This design was run with modified .lib files in place of the original ASAP7 PDK's. Gate delays, capacitances and power were changed (see the excerpt below), so these are not the results of the original ASAP7. The PDK's .lef, .gds and wire RC files are unchanged.

$ cat src/rtl/mips_pkg.sv
// Shared MIPS pipeline definitions: register-file geometry, special register
// indices and the architectural word type.
package mips_pkg;

  localparam int REG_ADDR_W = 5;
  localparam int NUM_REGS   = 32;

  localparam logic [REG_ADDR_W-1:0] REG_ZERO = 5'd0;
  localparam logic [REG_ADDR_W-1:0] REG_RA   = 5'd31;

  typedef logic [31:0] word_t;

endpackage

$ cat src/rtl/reg_read_port.sv
// One combinational register-file read port: zero-index force plus an
// optional write-to-read bypass enabled by defining REGBANK_BYPASS_EN.
module reg_read_port
  import mips_pkg::*;
#(
  parameter int DATA_W = 32,
  parameter int ADDR_W = REG_ADDR_W
) (
  input  logic              i_rst_n,
  input  logic [ADDR_W-1:0] i_rd_addr,
  input  logic [DATA_W-1:0] i_arr_data,
  input  logic              i_wr_en,
  input  logic [ADDR_W-1:0] i_wr_addr,
  input  logic [DATA_W-1:0] i_wr_data,
  output logic [DATA_W-1:0] o_rd_data
);

  logic w_is_zero;
  assign w_is_zero = (i_rd_addr == ADDR_W'(REG_ZERO));

`ifdef REGBANK_BYPASS_EN
  // A write being committed on this edge is forwarded, unless reset discards it.
  logic w_bypass_hit;
  assign w_bypass_hit = i_rst_n && i_wr_en && (i_wr_addr != ADDR_W'(REG_ZERO))
                        && (i_wr_addr == i_rd_addr);

  always_comb begin
    o_rd_data = i_arr_data;
    if (w_bypass_hit) o_rd_data = i_wr_data;
    if (w_is_zero)    o_rd_data = '0;
  end
`else
  logic w_unused_bypass;
  assign w_unused_bypass = ^{i_rst_n, i_wr_en, i_wr_addr, i_wr_data};

  always_comb begin
    o_rd_data = i_arr_data;
    if (w_is_zero) o_rd_data = '0;
  end
`endif

endmodule

$ cat src/rtl/register_bank.sv
// MIPS general-purpose register file: 32 x DATA_W, $zero hardwired, two
// combinational read ports. Optional same-cycle bypass via REGBANK_BYPASS_EN.
module register_bank
  import mips_pkg::*;
#(
  parameter int DATA_W = 32,
  parameter int ADDR_W = REG_ADDR_W
) (
  input  logic              clk,
  input  logic              rst_n,
  input  logic              RegWrite,
  input  logic [ADDR_W-1:0] writeReg,
  input  logic [DATA_W-1:0] writeData,
  input  logic [ADDR_W-1:0] readReg1,
  input  logic [ADDR_W-1:0] readReg2,
  output logic [DATA_W-1:0] readData1,
  output logic [DATA_W-1:0] readData2
);

  localparam int NREG = 1 << ADDR_W;

  logic [DATA_W-1:0] r_regs [0:NREG-1];

  // Entry 0 decodes to no write enable, so it stays at its reset value.
  genvar gi;
  generate
    for (gi = 0; gi < NREG; gi++) begin : g_reg
      logic w_wr_sel;
      assign w_wr_sel = RegWrite && (gi != 0) && (writeReg == ADDR_W'(gi));

      always_ff @(posedge clk) begin
        if (!rst_n) begin
          r_regs[gi] <= '0;
        end else if (w_wr_sel) begin
          r_regs[gi] <= writeData;
        end
      end
    end
  endgenerate

  logic [DATA_W-1:0] w_arr_data1;
  logic [DATA_W-1:0] w_arr_data2;
  assign w_arr_data1 = r_regs[readReg1];
  assign w_arr_data2 = r_regs[readReg2];

  reg_read_port #(.DATA_W(DATA_W), .ADDR_W(ADDR_W)) u_port1 (
    .i_rst_n   (rst_n),
    .i_rd_addr (readReg1),
    .i_arr_data(w_arr_data1),
    .i_wr_en   (RegWrite),
    .i_wr_addr (writeReg),
    .i_wr_data (writeData),
    .o_rd_data (readData1)
  );

  reg_read_port #(.DATA_W(DATA_W), .ADDR_W(ADDR_W)) u_port2 (
    .i_rst_n   (rst_n),
    .i_rd_addr (readReg2),
    .i_arr_data(w_arr_data2),
    .i_wr_en   (RegWrite),
    .i_wr_addr (writeReg),
    .i_wr_data (writeData),
    .o_rd_data (readData2)
  );

endmodule
$ cat config.mk
export PLATFORM = asap7
export DESIGN_NAME = register_bank
export DESIGN_NICKNAME = d
export VERILOG_FILES = /design/src/rtl/mips_pkg.sv /design/src/rtl/reg_read_port.sv /design/src/rtl/register_bank.sv
export SDC_FILE = /design/constraint.sdc
export NUM_CORES = 2
export LEC_CHECK = 0
export BUFFER_PORTS_ARGS = -buffer_cell BUFx3_ASAP7_75t_R
export CAP_MARGIN = 30
export CORE_MARGIN = 1
export CORE_UTILIZATION = 40
export CORNER = TC
export DETAILED_ROUTE_END_ITERATION = 6
export HOLD_SLACK_MARGIN = 10.0
export SLEW_MARGIN = 25
export SYNTH_ARGS = -nofsm -noshare
export SYNTH_HDL_FRONTEND = slang
export SYNTH_SLANG_ARGS = --single-unit
export TC_NLDM_LIB_FILES = /design/modified/asap7sc7p5t_AO_RVT_TT_nldm_211120.lib /design/modified/asap7sc7p5t_INVBUF_RVT_TT_nldm_220122.lib /design/modified/asap7sc7p5t_OA_RVT_TT_nldm_211120.lib /design/modified/asap7sc7p5t_SIMPLE_RVT_TT_nldm_211120.lib /design/modified/asap7sc7p5t_SEQ_RVT_TT_nldm_220123.lib
$ cat constraint.sdc
# times in ps, capacitances in fF
create_clock -name clk -period 580 [get_ports clk]
set_input_delay 0 -clock clk [delete_from_list [all_inputs] [get_ports clk]]
set_output_delay 0 -clock clk [all_outputs]
set_load 0.5 [all_outputs]
$ cat asap7_excerpts/config.mk
# Excerpt of asap7/config.mk
# A value set with ?= is a default, which the design's own settings replace.
export DONT_USE_CELLS          = *x1p*_ASAP7* *xp*_ASAP7*
export DONT_USE_CELLS          += SDF* ICG*
export MIN_ROUTING_LAYER       ?= M2
export MIN_CLK_ROUTING_LAYER   ?= M4
export MAX_ROUTING_LAYER       ?= M7
$ cat asap7_excerpts/tech.lef
# Excerpt of asap7/lef/asap7_tech_1x_201209.lef
LAYER M1
  TYPE ROUTING ;
  DIRECTION VERTICAL ;
  PITCH 0.036 ;
  WIDTH 0.018 ;
END M1
LAYER M2
  TYPE ROUTING ;
  DIRECTION HORIZONTAL ;
  WIDTH 0.018 ;
  PITCH 0.045 0.036 ;
END M2
LAYER M3
  TYPE ROUTING ;
  DIRECTION VERTICAL ;
  PITCH 0.036 ;
  WIDTH 0.018 ;
END M3
LAYER M4
  TYPE ROUTING ;
  DIRECTION HORIZONTAL ;
  PITCH 0.048 ;
  WIDTH 0.024 ;
END M4
LAYER M5
  TYPE ROUTING ;
  DIRECTION VERTICAL ;
  PITCH 0.048 ;
  WIDTH 0.024 ;
END M5
LAYER M6
  TYPE ROUTING ;
  DIRECTION HORIZONTAL ;
  PITCH 0.064 ;
  WIDTH 0.032 ;
END M6
LAYER M7
  TYPE ROUTING ;
  DIRECTION VERTICAL ;
  PITCH 0.064 ;
  WIDTH 0.032 ;
  TYPE ROUTING ;
  DIRECTION VERTICAL ;
END M7
# Excerpt of asap7/lef/asap7sc7p5t_28_R_1x_220121a.lef
SITE asap7sc7p5t
  CLASS CORE ;
  SIZE 0.054 BY 0.270 ;
END asap7sc7p5t
$ cat asap7_excerpts/setRC.tcl
# Excerpt of asap7/setRC.tcl
# kohm/um and fF/um, for estimates until the routed wires are extracted.
set_layer_rc -layer M2 -resistance 4.62311E-02 -capacitance 1.84542E-01
set_layer_rc -layer M3 -resistance 3.63251E-02 -capacitance 1.53955E-01
set_layer_rc -layer M4 -resistance 2.03083E-02 -capacitance 1.89434E-01
set_layer_rc -layer M5 -resistance 1.93005E-02 -capacitance 1.71593E-01
set_layer_rc -layer M6 -resistance 1.18619E-02 -capacitance 1.76146E-01
set_layer_rc -layer M7 -resistance 1.25311E-02 -capacitance 1.47030E-01
set_wire_rc -signal -resistance 3.23151E-02 -capacitance 1.73323E-01
set_wire_rc -clock -resistance 5.13971E-02 -capacitance 1.44549E-01
$ cat asap7_excerpts/modified/cells.lib
/* Modified .lib (not the original ASAP7 values) */
/* An excerpt, not the whole library; the values are the modified ones that the flow read. It holds,
   for a selection of cell families, the type with the most instances after synthesis. It also
   covers part of the worst setup path after synthesis. Delay tables are given for some arcs of that
   path, cut to the rows and columns near its slews and loads. Of an arc's conditions, only those
   that set its delay on the path are kept. Further tables are examples, with their first few index
   points only. All files have the units and conditions of the first. Everything else is left out.
   */
/* /design/modified/asap7sc7p5t_AO_RVT_TT_nldm_211120.lib (modified) */
library (asap7sc7p5t_AO_RVT_TT_nldm_211120) {
  delay_model : table_lookup;
  capacitive_load_unit (1,ff);
  leakage_power_unit : "1pW";
  time_unit : "1ps";
  voltage_unit : "1V";
  nom_voltage : 0.7;
  lu_table_template (delay_template_7x7_x1) {
    variable_1 : input_net_transition;
    variable_2 : total_output_net_capacitance;
  }
  power_lut_template (power_template_7x7_x1) {
    variable_1 : input_transition_time;
    variable_2 : total_output_net_capacitance;
  }
  cell (AO21x1_ASAP7_75t_R) {
    area : 0.08748;
    leakage_power () {
      value : 82.5064;
    }
    pin (Y) {
      direction : output;
      function : "(A1 * A2) + (B)";
      internal_power () {
        related_pin : "B";
        when : "(!A1 * !A2)";
        rise_power (power_template_7x7_x1) {
          index_1 ("5, 10");
          index_2 ("0.72, 1.44");
          values ( \
            "0.137458, 0.142971", \
            "0.1318, 0.137002" \
          );
        }
      }
    }
    pin (A1) {
      direction : input;
      capacitance : 0.489302;
    }
    pin (A2) {
      direction : input;
      capacitance : 0.501618;
    }
    pin (B) {
      direction : input;
      capacitance : 0.502249;
    }
  }
  cell (AO21x2_ASAP7_75t_R) {
    area : 0.10206;
    pin (Y) {
      direction : output;
      function : "(A1 * A2) + (B)";
      timing () {
        related_pin : "B";
        timing_sense : positive_unate;
        timing_type : combinational;
        when : "(!A1 * A2)";
        cell_fall (delay_template_7x7_x1) {
          index_1 ("5, 10");
          index_2 ("1.44, 2.88");
          values ( \
            "29.6824, 33.7589", \
            "31.1565, 35.2315" \
          );
        }
      }
    }
    pin (A1) {
      direction : input;
      capacitance : 0.489578;
    }
    pin (A2) {
      direction : input;
      capacitance : 0.503184;
    }
    pin (B) {
      direction : input;
      capacitance : 0.503752;
    }
  }
}
/* /design/modified/asap7sc7p5t_INVBUF_RVT_TT_nldm_220122.lib (modified) */
library (asap7sc7p5t_INVBUF_RVT_TT_nldm_211120) {
  lu_table_template (delay_template_7x7_x1) {
    variable_1 : input_net_transition;
    variable_2 : total_output_net_capacitance;
  }
  cell (BUFx2_ASAP7_75t_R) {
    area : 0.0729;
    leakage_power () {
      value : 129.605;
    }
    pin (Y) {
      direction : output;
      function : "A";
    }
    pin (A) {
      direction : input;
      capacitance : 0.582364;
    }
  }
  cell (BUFx3_ASAP7_75t_R) {
    area : 0.08748;
    pin (Y) {
      direction : output;
      function : "A";
      timing () {
        related_pin : "A";
        timing_sense : positive_unate;
        timing_type : combinational;
        cell_fall (delay_template_7x7_x1) {
          index_1 ("10, 20");
          index_2 ("1.44, 2.88, 5.76");
          values ( \
            "22.5495, 25.2967, 29.918", \
            "27.0877, 29.8108, 34.4065" \
          );
        }
      }
    }
    pin (A) {
      direction : input;
      capacitance : 0.686253;
    }
  }
  cell (BUFx6f_ASAP7_75t_R) {
    area : 0.1458;
    pin (Y) {
      direction : output;
      function : "A";
      timing () {
        related_pin : "A";
        timing_sense : positive_unate;
        timing_type : combinational;
        cell_rise (delay_template_7x7_x1) {
          index_1 ("5, 10, 20");
          index_2 ("2.88, 5.76, 11.52");
          values ( \
            "18.0673, 21.0458, 26.2764", \
            "20.1965, 23.1688, 28.4068", \
            "24.2624, 27.2226, 32.4389" \
          );
        }
        cell_fall (delay_template_7x7_x1) {
          index_1 ("5, 10, 20");
          index_2 ("5.76, 11.52, 23.04");
          values ( \
            "22.2683, 26.8928, 35.1476", \
            "24.5215, 29.1554, 37.4229", \
            "28.879, 33.5134, 41.7612" \
          );
        }
      }
    }
    pin (A) {
      direction : input;
      capacitance : 1.31113;
    }
  }
  cell (INVx1_ASAP7_75t_R) {
    area : 0.04374;
    leakage_power () {
      value : 42.4618;
    }
    pin (Y) {
      direction : output;
      function : "!A";
      timing () {
        related_pin : "A";
        timing_sense : negative_unate;
        timing_type : combinational;
        cell_fall (delay_template_7x7_x1) {
          index_1 ("10, 20");
          index_2 ("1.44, 2.88");
          values ( \
            "6.50214, 9.49555", \
            "8.55955, 11.7771" \
          );
        }
      }
    }
    pin (A) {
      direction : input;
      capacitance : 0.712917;
    }
  }
}
/* /design/modified/asap7sc7p5t_OA_RVT_TT_nldm_211120.lib (modified) */
library (asap7sc7p5t_OA_RVT_TT_nldm_211120) {
  lu_table_template (delay_template_7x7_x1) {
    variable_1 : input_net_transition;
    variable_2 : total_output_net_capacitance;
  }
  power_lut_template (power_template_7x7_x1) {
    variable_1 : input_transition_time;
    variable_2 : total_output_net_capacitance;
  }
  cell (OA211x2_ASAP7_75t_R) {
    area : 0.11664;
    leakage_power () {
      value : 142.601;
    }
    pin (Y) {
      direction : output;
      function : "(A1 * B * C) + (A2 * B * C)";
      timing () {
        related_pin : "A1";
        timing_sense : positive_unate;
        timing_type : combinational;
        cell_rise (delay_template_7x7_x1) {
          index_1 ("5, 10, 20");
          index_2 ("1.44, 2.88");
          values ( \
            "18.7554, 21.7403", \
            "19.76, 22.7485", \
            "21.9666, 24.9443" \
          );
        }
      }
      internal_power () {
        related_pin : "C";
        when : "(!A1 * A2 * B)";
        rise_power (power_template_7x7_x1) {
          index_1 ("5, 10");
          index_2 ("1.44, 2.88");
          values ( \
            "0.262729, 0.271359", \
            "0.259978, 0.268802" \
          );
        }
      }
    }
    pin (A1) {
      direction : input;
      capacitance : 0.556425;
    }
    pin (A2) {
      direction : input;
      capacitance : 0.589275;
    }
    pin (B) {
      direction : input;
      capacitance : 0.448946;
    }
    pin (C) {
      direction : input;
      capacitance : 0.461078;
    }
  }
}
/* /design/modified/asap7sc7p5t_SIMPLE_RVT_TT_nldm_211120.lib (modified) */
library (asap7sc7p5t_SIMPLE_RVT_TT_nldm_211120) {
  lu_table_template (delay_template_7x7_x1) {
    variable_1 : input_net_transition;
    variable_2 : total_output_net_capacitance;
  }
  cell (AND3x1_ASAP7_75t_R) {
    area : 0.08748;
    leakage_power () {
      value : 97.7372;
    }
    pin (Y) {
      direction : output;
      function : "(A * B * C)";
      timing () {
        related_pin : "C";
        timing_sense : positive_unate;
        timing_type : combinational;
        cell_fall (delay_template_7x7_x1) {
          index_1 ("10, 20, 40");
          index_2 ("0.72, 1.44, 2.88");
          values ( \
            "18.254, 21.1339, 26.4064", \
            "21.9265, 24.798, 30.0829", \
            "27.796, 30.789, 36.2089" \
          );
        }
      }
    }
    pin (A) {
      direction : input;
      capacitance : 0.607448;
    }
    pin (B) {
      direction : input;
      capacitance : 0.569605;
    }
    pin (C) {
      direction : input;
      capacitance : 0.568859;
    }
  }
  cell (NAND2x1_ASAP7_75t_R) {
    area : 0.08748;
    leakage_power () {
      value : 72.076;
    }
    pin (Y) {
      direction : output;
      function : "(!A) + (!B)";
      timing () {
        related_pin : "A";
        timing_sense : negative_unate;
        timing_type : combinational;
        cell_rise (delay_template_7x7_x1) {
          index_1 ("5, 10, 20");
          index_2 ("0.72, 1.44");
          values ( \
            "12.1412, 15.6093", \
            "14.1482, 17.7302", \
            "18.4283, 21.9428" \
          );
        }
      }
    }
    pin (A) {
      direction : input;
      capacitance : 0.891165;
    }
    pin (B) {
      direction : input;
      capacitance : 0.891298;
    }
  }
  cell (NOR2x1_ASAP7_75t_R) {
    area : 0.08748;
    leakage_power () {
      value : 43.4933;
    }
    pin (Y) {
      direction : output;
      function : "(!A * !B)";
      timing () {
        related_pin : "A";
        timing_sense : negative_unate;
        timing_type : combinational;
        cell_rise (delay_template_7x7_x1) {
          index_1 ("5, 10");
          index_2 ("0.72, 1.44");
          values ( \
            "8.45149, 11.0064", \
            "9.82071, 12.3957" \
          );
        }
      }
    }
    pin (A) {
      direction : input;
      capacitance : 0.951292;
    }
    pin (B) {
      direction : input;
      capacitance : 0.966321;
    }
  }
  cell (OR4x1_ASAP7_75t_R) {
    area : 0.10206;
    leakage_power () {
      value : 42.6369;
    }
    pin (Y) {
      direction : output;
      function : "(A) + (B) + (C) + (D)";
      timing () {
        related_pin : "B";
        timing_sense : positive_unate;
        timing_type : combinational;
        cell_fall (delay_template_7x7_x1) {
          index_1 ("5, 10, 20, 40");
          index_2 ("0.72, 1.44, 2.88");
          values ( \
            "35.7115, 39.9426, 46.8192", \
            "36.7694, 41.0114, 47.8703", \
            "39.0378, 43.2684, 50.1265", \
            "43.864, 48.0803, 54.9806" \
          );
        }
      }
    }
    pin (A) {
      direction : input;
      capacitance : 0.733295;
    }
    pin (B) {
      direction : input;
      capacitance : 0.678782;
    }
    pin (C) {
      direction : input;
      capacitance : 0.673766;
    }
    pin (D) {
      direction : input;
      capacitance : 0.697695;
    }
  }
}
/* /design/modified/asap7sc7p5t_SEQ_RVT_TT_nldm_220123.lib (modified) */
library (asap7sc7p5t_SEQ_RVT_TT_nldm_220123) {
  lu_table_template (delay_template_7x7) {
    variable_1 : input_net_transition;
    variable_2 : total_output_net_capacitance;
  }
  power_lut_template (passive_power_template_7x1) {
    variable_1 : input_transition_time;
  }
  cell (DFFHQNx1_ASAP7_75t_R) {
    area : 0.2916;
    leakage_power () {
      value : 222.845;
    }
    pin (QN) {
      direction : output;
      function : "IQN";
      timing () {
        related_pin : "CLK";
        timing_sense : non_unate;
        timing_type : rising_edge;
        cell_rise (delay_template_7x7) {
          index_1 ("5, 10, 20");
          index_2 ("0.72, 1.44");
          values ( \
            "41.7282, 46.0651", \
            "43.2641, 47.6058", \
            "46.1639, 50.507" \
          );
        }
      }
    }
    pin (CLK) {
      direction : input;
      capacitance : 0.512715;
      internal_power () {
        when : "(!D * !QN)";
        fall_power (passive_power_template_7x1) {
          index_1 ("5, 10");
          values ( \
            "0.872232, 0.867016" \
          );
        }
      }
    }
    pin (D) {
      direction : input;
      capacitance : 0.603528;
    }
    ff (IQN,IQNN) {
      clocked_on : "CLK";
      next_state : "!D";
    }
  }
}
The following results are with the modified .lib, not the original.
Cells and area after synthesis, for the excerpt's cell types
{"cell_type": "AO21x1", "n": 1088, "total_area_um2": 95.178}
{"cell_type": "AND3x1", "n": 1061, "total_area_um2": 92.816}
{"cell_type": "INVx1", "n": 1004, "total_area_um2": 43.915}
{"cell_type": "DFFHQNx1", "n": 992, "total_area_um2": 289.267}
{"cell_type": "NAND2x1", "n": 830, "total_area_um2": 72.608}
{"cell_type": "OA211x2", "n": 824, "total_area_um2": 96.111}
{"cell_type": "BUFx2", "n": 573, "total_area_um2": 41.772}
{"cell_type": "NOR2x1", "n": 155, "total_area_um2": 13.559}
{"cell_type": "OR4x1", "n": 134, "total_area_um2": 13.676}
{"cell_type": "BUFx3", "n": 128, "total_area_um2": 11.197}
{"cell_type": "BUFx6f", "n": 60, "total_area_um2": 8.748}
{"cell_type": "AO21x2", "n": 40, "total_area_um2": 4.082}
{"cell_type": "other types (17)", "n": 605, "total_area_um2": 90.177}
{"cell_type": "total", "n": 7494, "total_area_um2": 873.109}

Cell delays on the worst setup path before layout
OpenSTA, ideal clock, no wires.
{"block": "synth_path_start", "path_kind": "input to register", "input_arrival_ps": 0.0}
{"cell_type": "BUFx6f", "pins": "A -> Y", "edges": "rise -> rise", "input_slew_ps": 0.0, "output_load_fF": 6.15, "cell_delay_ps": 19.3}
{"cell_type": "INVx1", "pins": "A -> Y", "edges": "rise -> fall", "input_slew_ps": 16.4, "output_load_fF": 1.91, "cell_delay_ps": 8.8}
{"cell_type": "OR4x1", "pins": "B -> Y", "edges": "fall -> fall", "input_slew_ps": 10.6, "output_load_fF": 1.31, "cell_delay_ps": 40.4}
{"cell_type": "BUFx6f", "pins": "A -> Y", "edges": "fall -> fall", "input_slew_ps": 19.0, "output_load_fF": 8.80, "cell_delay_ps": 30.9}
{"cell_type": "OR2x6", "pins": "A -> Y", "edges": "fall -> fall", "input_slew_ps": 18.2, "output_load_fF": 3.79, "cell_delay_ps": 31.2}
{"cell_type": "BUFx3", "pins": "A -> Y", "edges": "fall -> fall", "input_slew_ps": 13.3, "output_load_fF": 5.55, "cell_delay_ps": 31.1}
{"cell_type": "AND3x1", "pins": "C -> Y", "edges": "fall -> fall", "input_slew_ps": 21.0, "output_load_fF": 0.50, "cell_delay_ps": 21.4}
{"cell_type": "AO21x2", "pins": "B -> Y", "edges": "fall -> fall", "input_slew_ps": 7.7, "output_load_fF": 0.60, "cell_delay_ps": 28.1}
{"block": "synth_path_end", "arrival_time_ps": 211.1, "t_required_ps": 574.5, "slack_ps": 363.4}

The following results are with the modified .lib, not the original.
==> metrics.md <==
| Metric | Value |
|---|---|
| Biggest register | `r_regs` |
| Via density per instance | `between 9 and 10` |
| Status | `finished, final reports clean` |
| Rel. slew slack | `7.36%` |
| Vias | `between 70000 and 80000` |
| Skew-Pair Late Insertion Delay | `approximately 130 ps` |
| Compound-Gate Fraction of Synth Area | `31.3%` |
| Final Hold Violating Endpoints | `0` |
| Clock tree sinks | `just under 1000` |
| Initial core utilization | `40.3%` |
| Area Growth Syn to Fin | `2.08%` |
| Dominant cells by area after synthesis | `DFFHQNx1 33%, OA211x2 11%, AO21x1 11%` |
| Boundary Pins | `about 110` |
| Post-Syn Instances | `between 7000 and 8000` |
| Initial drt markers | `2158` |
| Postcts setup bufs | `0` |
| Hold Path Class | `in -> reg` |
| Die Wd | `48.7 µm` |
| GRT Resource Usage Total | `13.5%` |
| Port bufs | `113` |
| Simple-Gate Fraction of Synth Area | `roughly 23%` |
| Count leader, synth | `AO21x1` |
| Adder-cell share of the synthesized area | `0%` |
| Crit path cell chain | `BUFx12 > INVx1 > BUFx3 > AND3x1 > OAI21x1 > AOI221x1 > AO31x2 > BUFx3` |
| Worst endpoint required time | `580 ps` |
| Root buf cell | `BUFx16f` |
| DR pass1 iterations | `5` |
| Die Ht | `between 40 and 50 µm` |
| Peak VDD IR | `around 3400 µV` |
| Main combinational cell family by area after synthesis | `compound AO/OA/AOI/OAI gates` |
| Cells after DPL | `7358` |
| CP arrival | `536 ps` |
| Count of cell types in the netlist | `29` |
| Routed WL | `28.0 mm` |
| Max FO, Critical Path | `79` |
| H-tree lvl count | `2` |
| Final setup fails | `0` |
| Worst-path clk slew | `around 24 ps` |
| Post-synth ARST share | `0%` |
| Crit end category | `output port` |
| Fin nets | `7219` |
| CTS Buf Count | `53` |
| Mapped Avg Cell Area | `0.117 µm²` |
| Post-synthesis sequential area ratio | `33.1%` |
| Final setup TNS | `0 ps` |
| Die ar. | `0.00237 mm²` |
| Power Total | `0.00542 W` |
| Fill cells | `10500` |
| Final WS setup | `between 40 and 50 ps` |
| N_diodes | `0` |
| Vias in the first global route | `58100` |
| Max cap viols | `0` |
| GRT overflow | `0` |
| Multi-input logic area | `about 470 µm²` |
| Reg2Reg Setup Slack | `424 ps` |
| Antenna viol nets, final | `0` |
| Final instance area | `891 µm²` |
| CTS tree | `built` |
| Pwr/cell area | `6080 mW/mm²` |
| Post-DP HPWL | `15.9 mm` |
| Core Area | `~0.0022 mm²` |
| Synthesized area | `around 870 µm²` |
| Largest area contributor in the netlist | `DFFHQNx1` |
| YS warnings | `1` |
| Synth top area share | `33.1%` |
| Share of layout cells above drive strength 1 | `22.7%` |
| Pleak | `747 nW` |
| Most instantiated cells after synthesis | `1088 x AO21x1, 1061 x AND3x1, 1004 x INVx1, 992 x DFFHQNx1, 830 x NAND2x1` |
| Crit path max-delay cell type | `INVx1` |
| Dpl ws | `127 ps` |
| FF/Latch Area | `289 µm²` |
| Max FFs per register | `~1000` |
| DP Area | `around 840 µm²` |
| Hold_buf cts | `160` |
| WS Path Type | `in -> out` |
| Syn Nets | `7544` |
| Biggest regs | `r_regs (992)` |
| Tmin final | `536 ps` |
| Final setup skew | `0 ps` |
| RSZ-0062 raised after global routing | `false` |
| Fin. max-slew vios | `0` |
| Bufs on Longest Clock Path | `3` |
| XOR/XNOR Fraction of Synth Area | `0%` |
| Most frequent CP cell | `BUFx3` |
| Largest net degree at the start of global routing | `135` |
| DRC viols | `0` |
| WL/cell | `3.66 µm` |
| GPL Wtd Cong | `around 0.62` |
| Flops & latches, synth | `about 990` |
| Max stage delay on crit path | `about 140 ps` |
| Worst-Margin Slew | `296 ps` |
| First-pass GRT wire length | `38.7 mm` |
| Prevailing post-synth register cell | `DFFHQNx1` |
| Max Fclk | `1.87 GHz` |
| Tcrit/Tclk final | `between 90% and 100%` |
| Post-route insts no fill | `7638` |
| Cell Rows | `172` |
| Crit start category | `input pin` |
[placed cells by master (no fill, tap or decap), types with 2 or more instances in the layout]
cell	synthesis	final
AND3x1	1061	1061
NOR2x1	155	155
AND2x2	22	22
BUFx4f	31	7
NAND2x2	14	14
BUFx24	0	67
NAND2x1	830	830
BUFx5	0	2
BUFx2	573	169
BUFx6f	60	42
AOI221x1	60	60
AOI211x1	120	120
AO21x1	1088	1088
AO31x2	64	64
OR2x2	2	2
BUFx12	0	5
AND2x4	2	2
OR2x6	12	12
OAI21x1	120	120
OR4x1	134	134
BUFx16f	0	11
BUFx4	0	2
BUFx10	0	7
AO21x2	40	40
DFFHQNx1	992	992
OA21x2	136	136
OA211x2	824	824
BUFx3	128	177
INVx1	1004	1000
INVx3	0	12
INVx2	2	13
AO221x1	8	8
OA221x2	4	4
[layer usage]
metal / track usage, % / wire (µm) / part of all wire, % / vias up
M4: 4.26 / 4000 / 14 / 376
M2: 32.4 / 10200 / 36 / 39800
M5: 1.70 / 516 / 1.8 / 8
M3: 27.2 / 13300 / 47 / 5666
M1: - / - / - / 25000
M6: 0 / 6 / 0.021 / 2
M7: 0.0534 / 13 / 0.046 / -
[metrics by stage]
stage	hold WS, ps	util [%]
finish	28.0	41.1
global route	24.1	41.1
CTS	10.2	40.7
detailed placement	72.9	38.9
global placement	71.7	38.9
floorplan	12.6	-
[kinds of logic after synthesis]
kind of cell | Yosys count
AO/OA/AOI/OAI | 2464
AND/OR/NAND/NOR | 2234
buffers and inverters | 1804
flip-flops | 992
[where the power goes]
group | leakage [nW] | internal (W) | total (W) | switching, W
Clock | 39.8 | 0.000858 | 0.00166 | 0.000798
Combinational | 497 | 0.000276 | 0.000656 | 0.000379
Sequential | 211 | 0.00309 | 0.00310 | 0.0000101
Total | 747 | 0.00423 | 0.00542 | 0.00119
[worst max-delay path, delay by kind of cell]
family / cells / cell delay (ps)
AOI/OAI and AO/OA: 3 / 112
buffers and inverters: 4 / 272
and+or+nand+nor: 1 / 39
[final cells by class]
type / instances / area share, %
clock inverter: 20 / 0.152
timing repair buffer: 418 / 5.12
inverter: 1006 / 4.95
clock buffer: 73 / 2.86
sequential: 992 / 32.5
tap: 431 / 1.41
multi-input combinational: 4698 / 53.1
[final timing paths]
kind / startpoint / end / cells past startpoint
setup / recovery: readReg2[0] / readData2[30] / 8
hold / removal: writeData[0] / r_regs[14][0] / 5
setup reg to reg: r_regs[10][5] / r_regs[10][5] / 5
hold reg to reg: r_regs[5][5] / r_regs[5][5] / 3
Note: power is estimated with default switching activity, not from simulation.
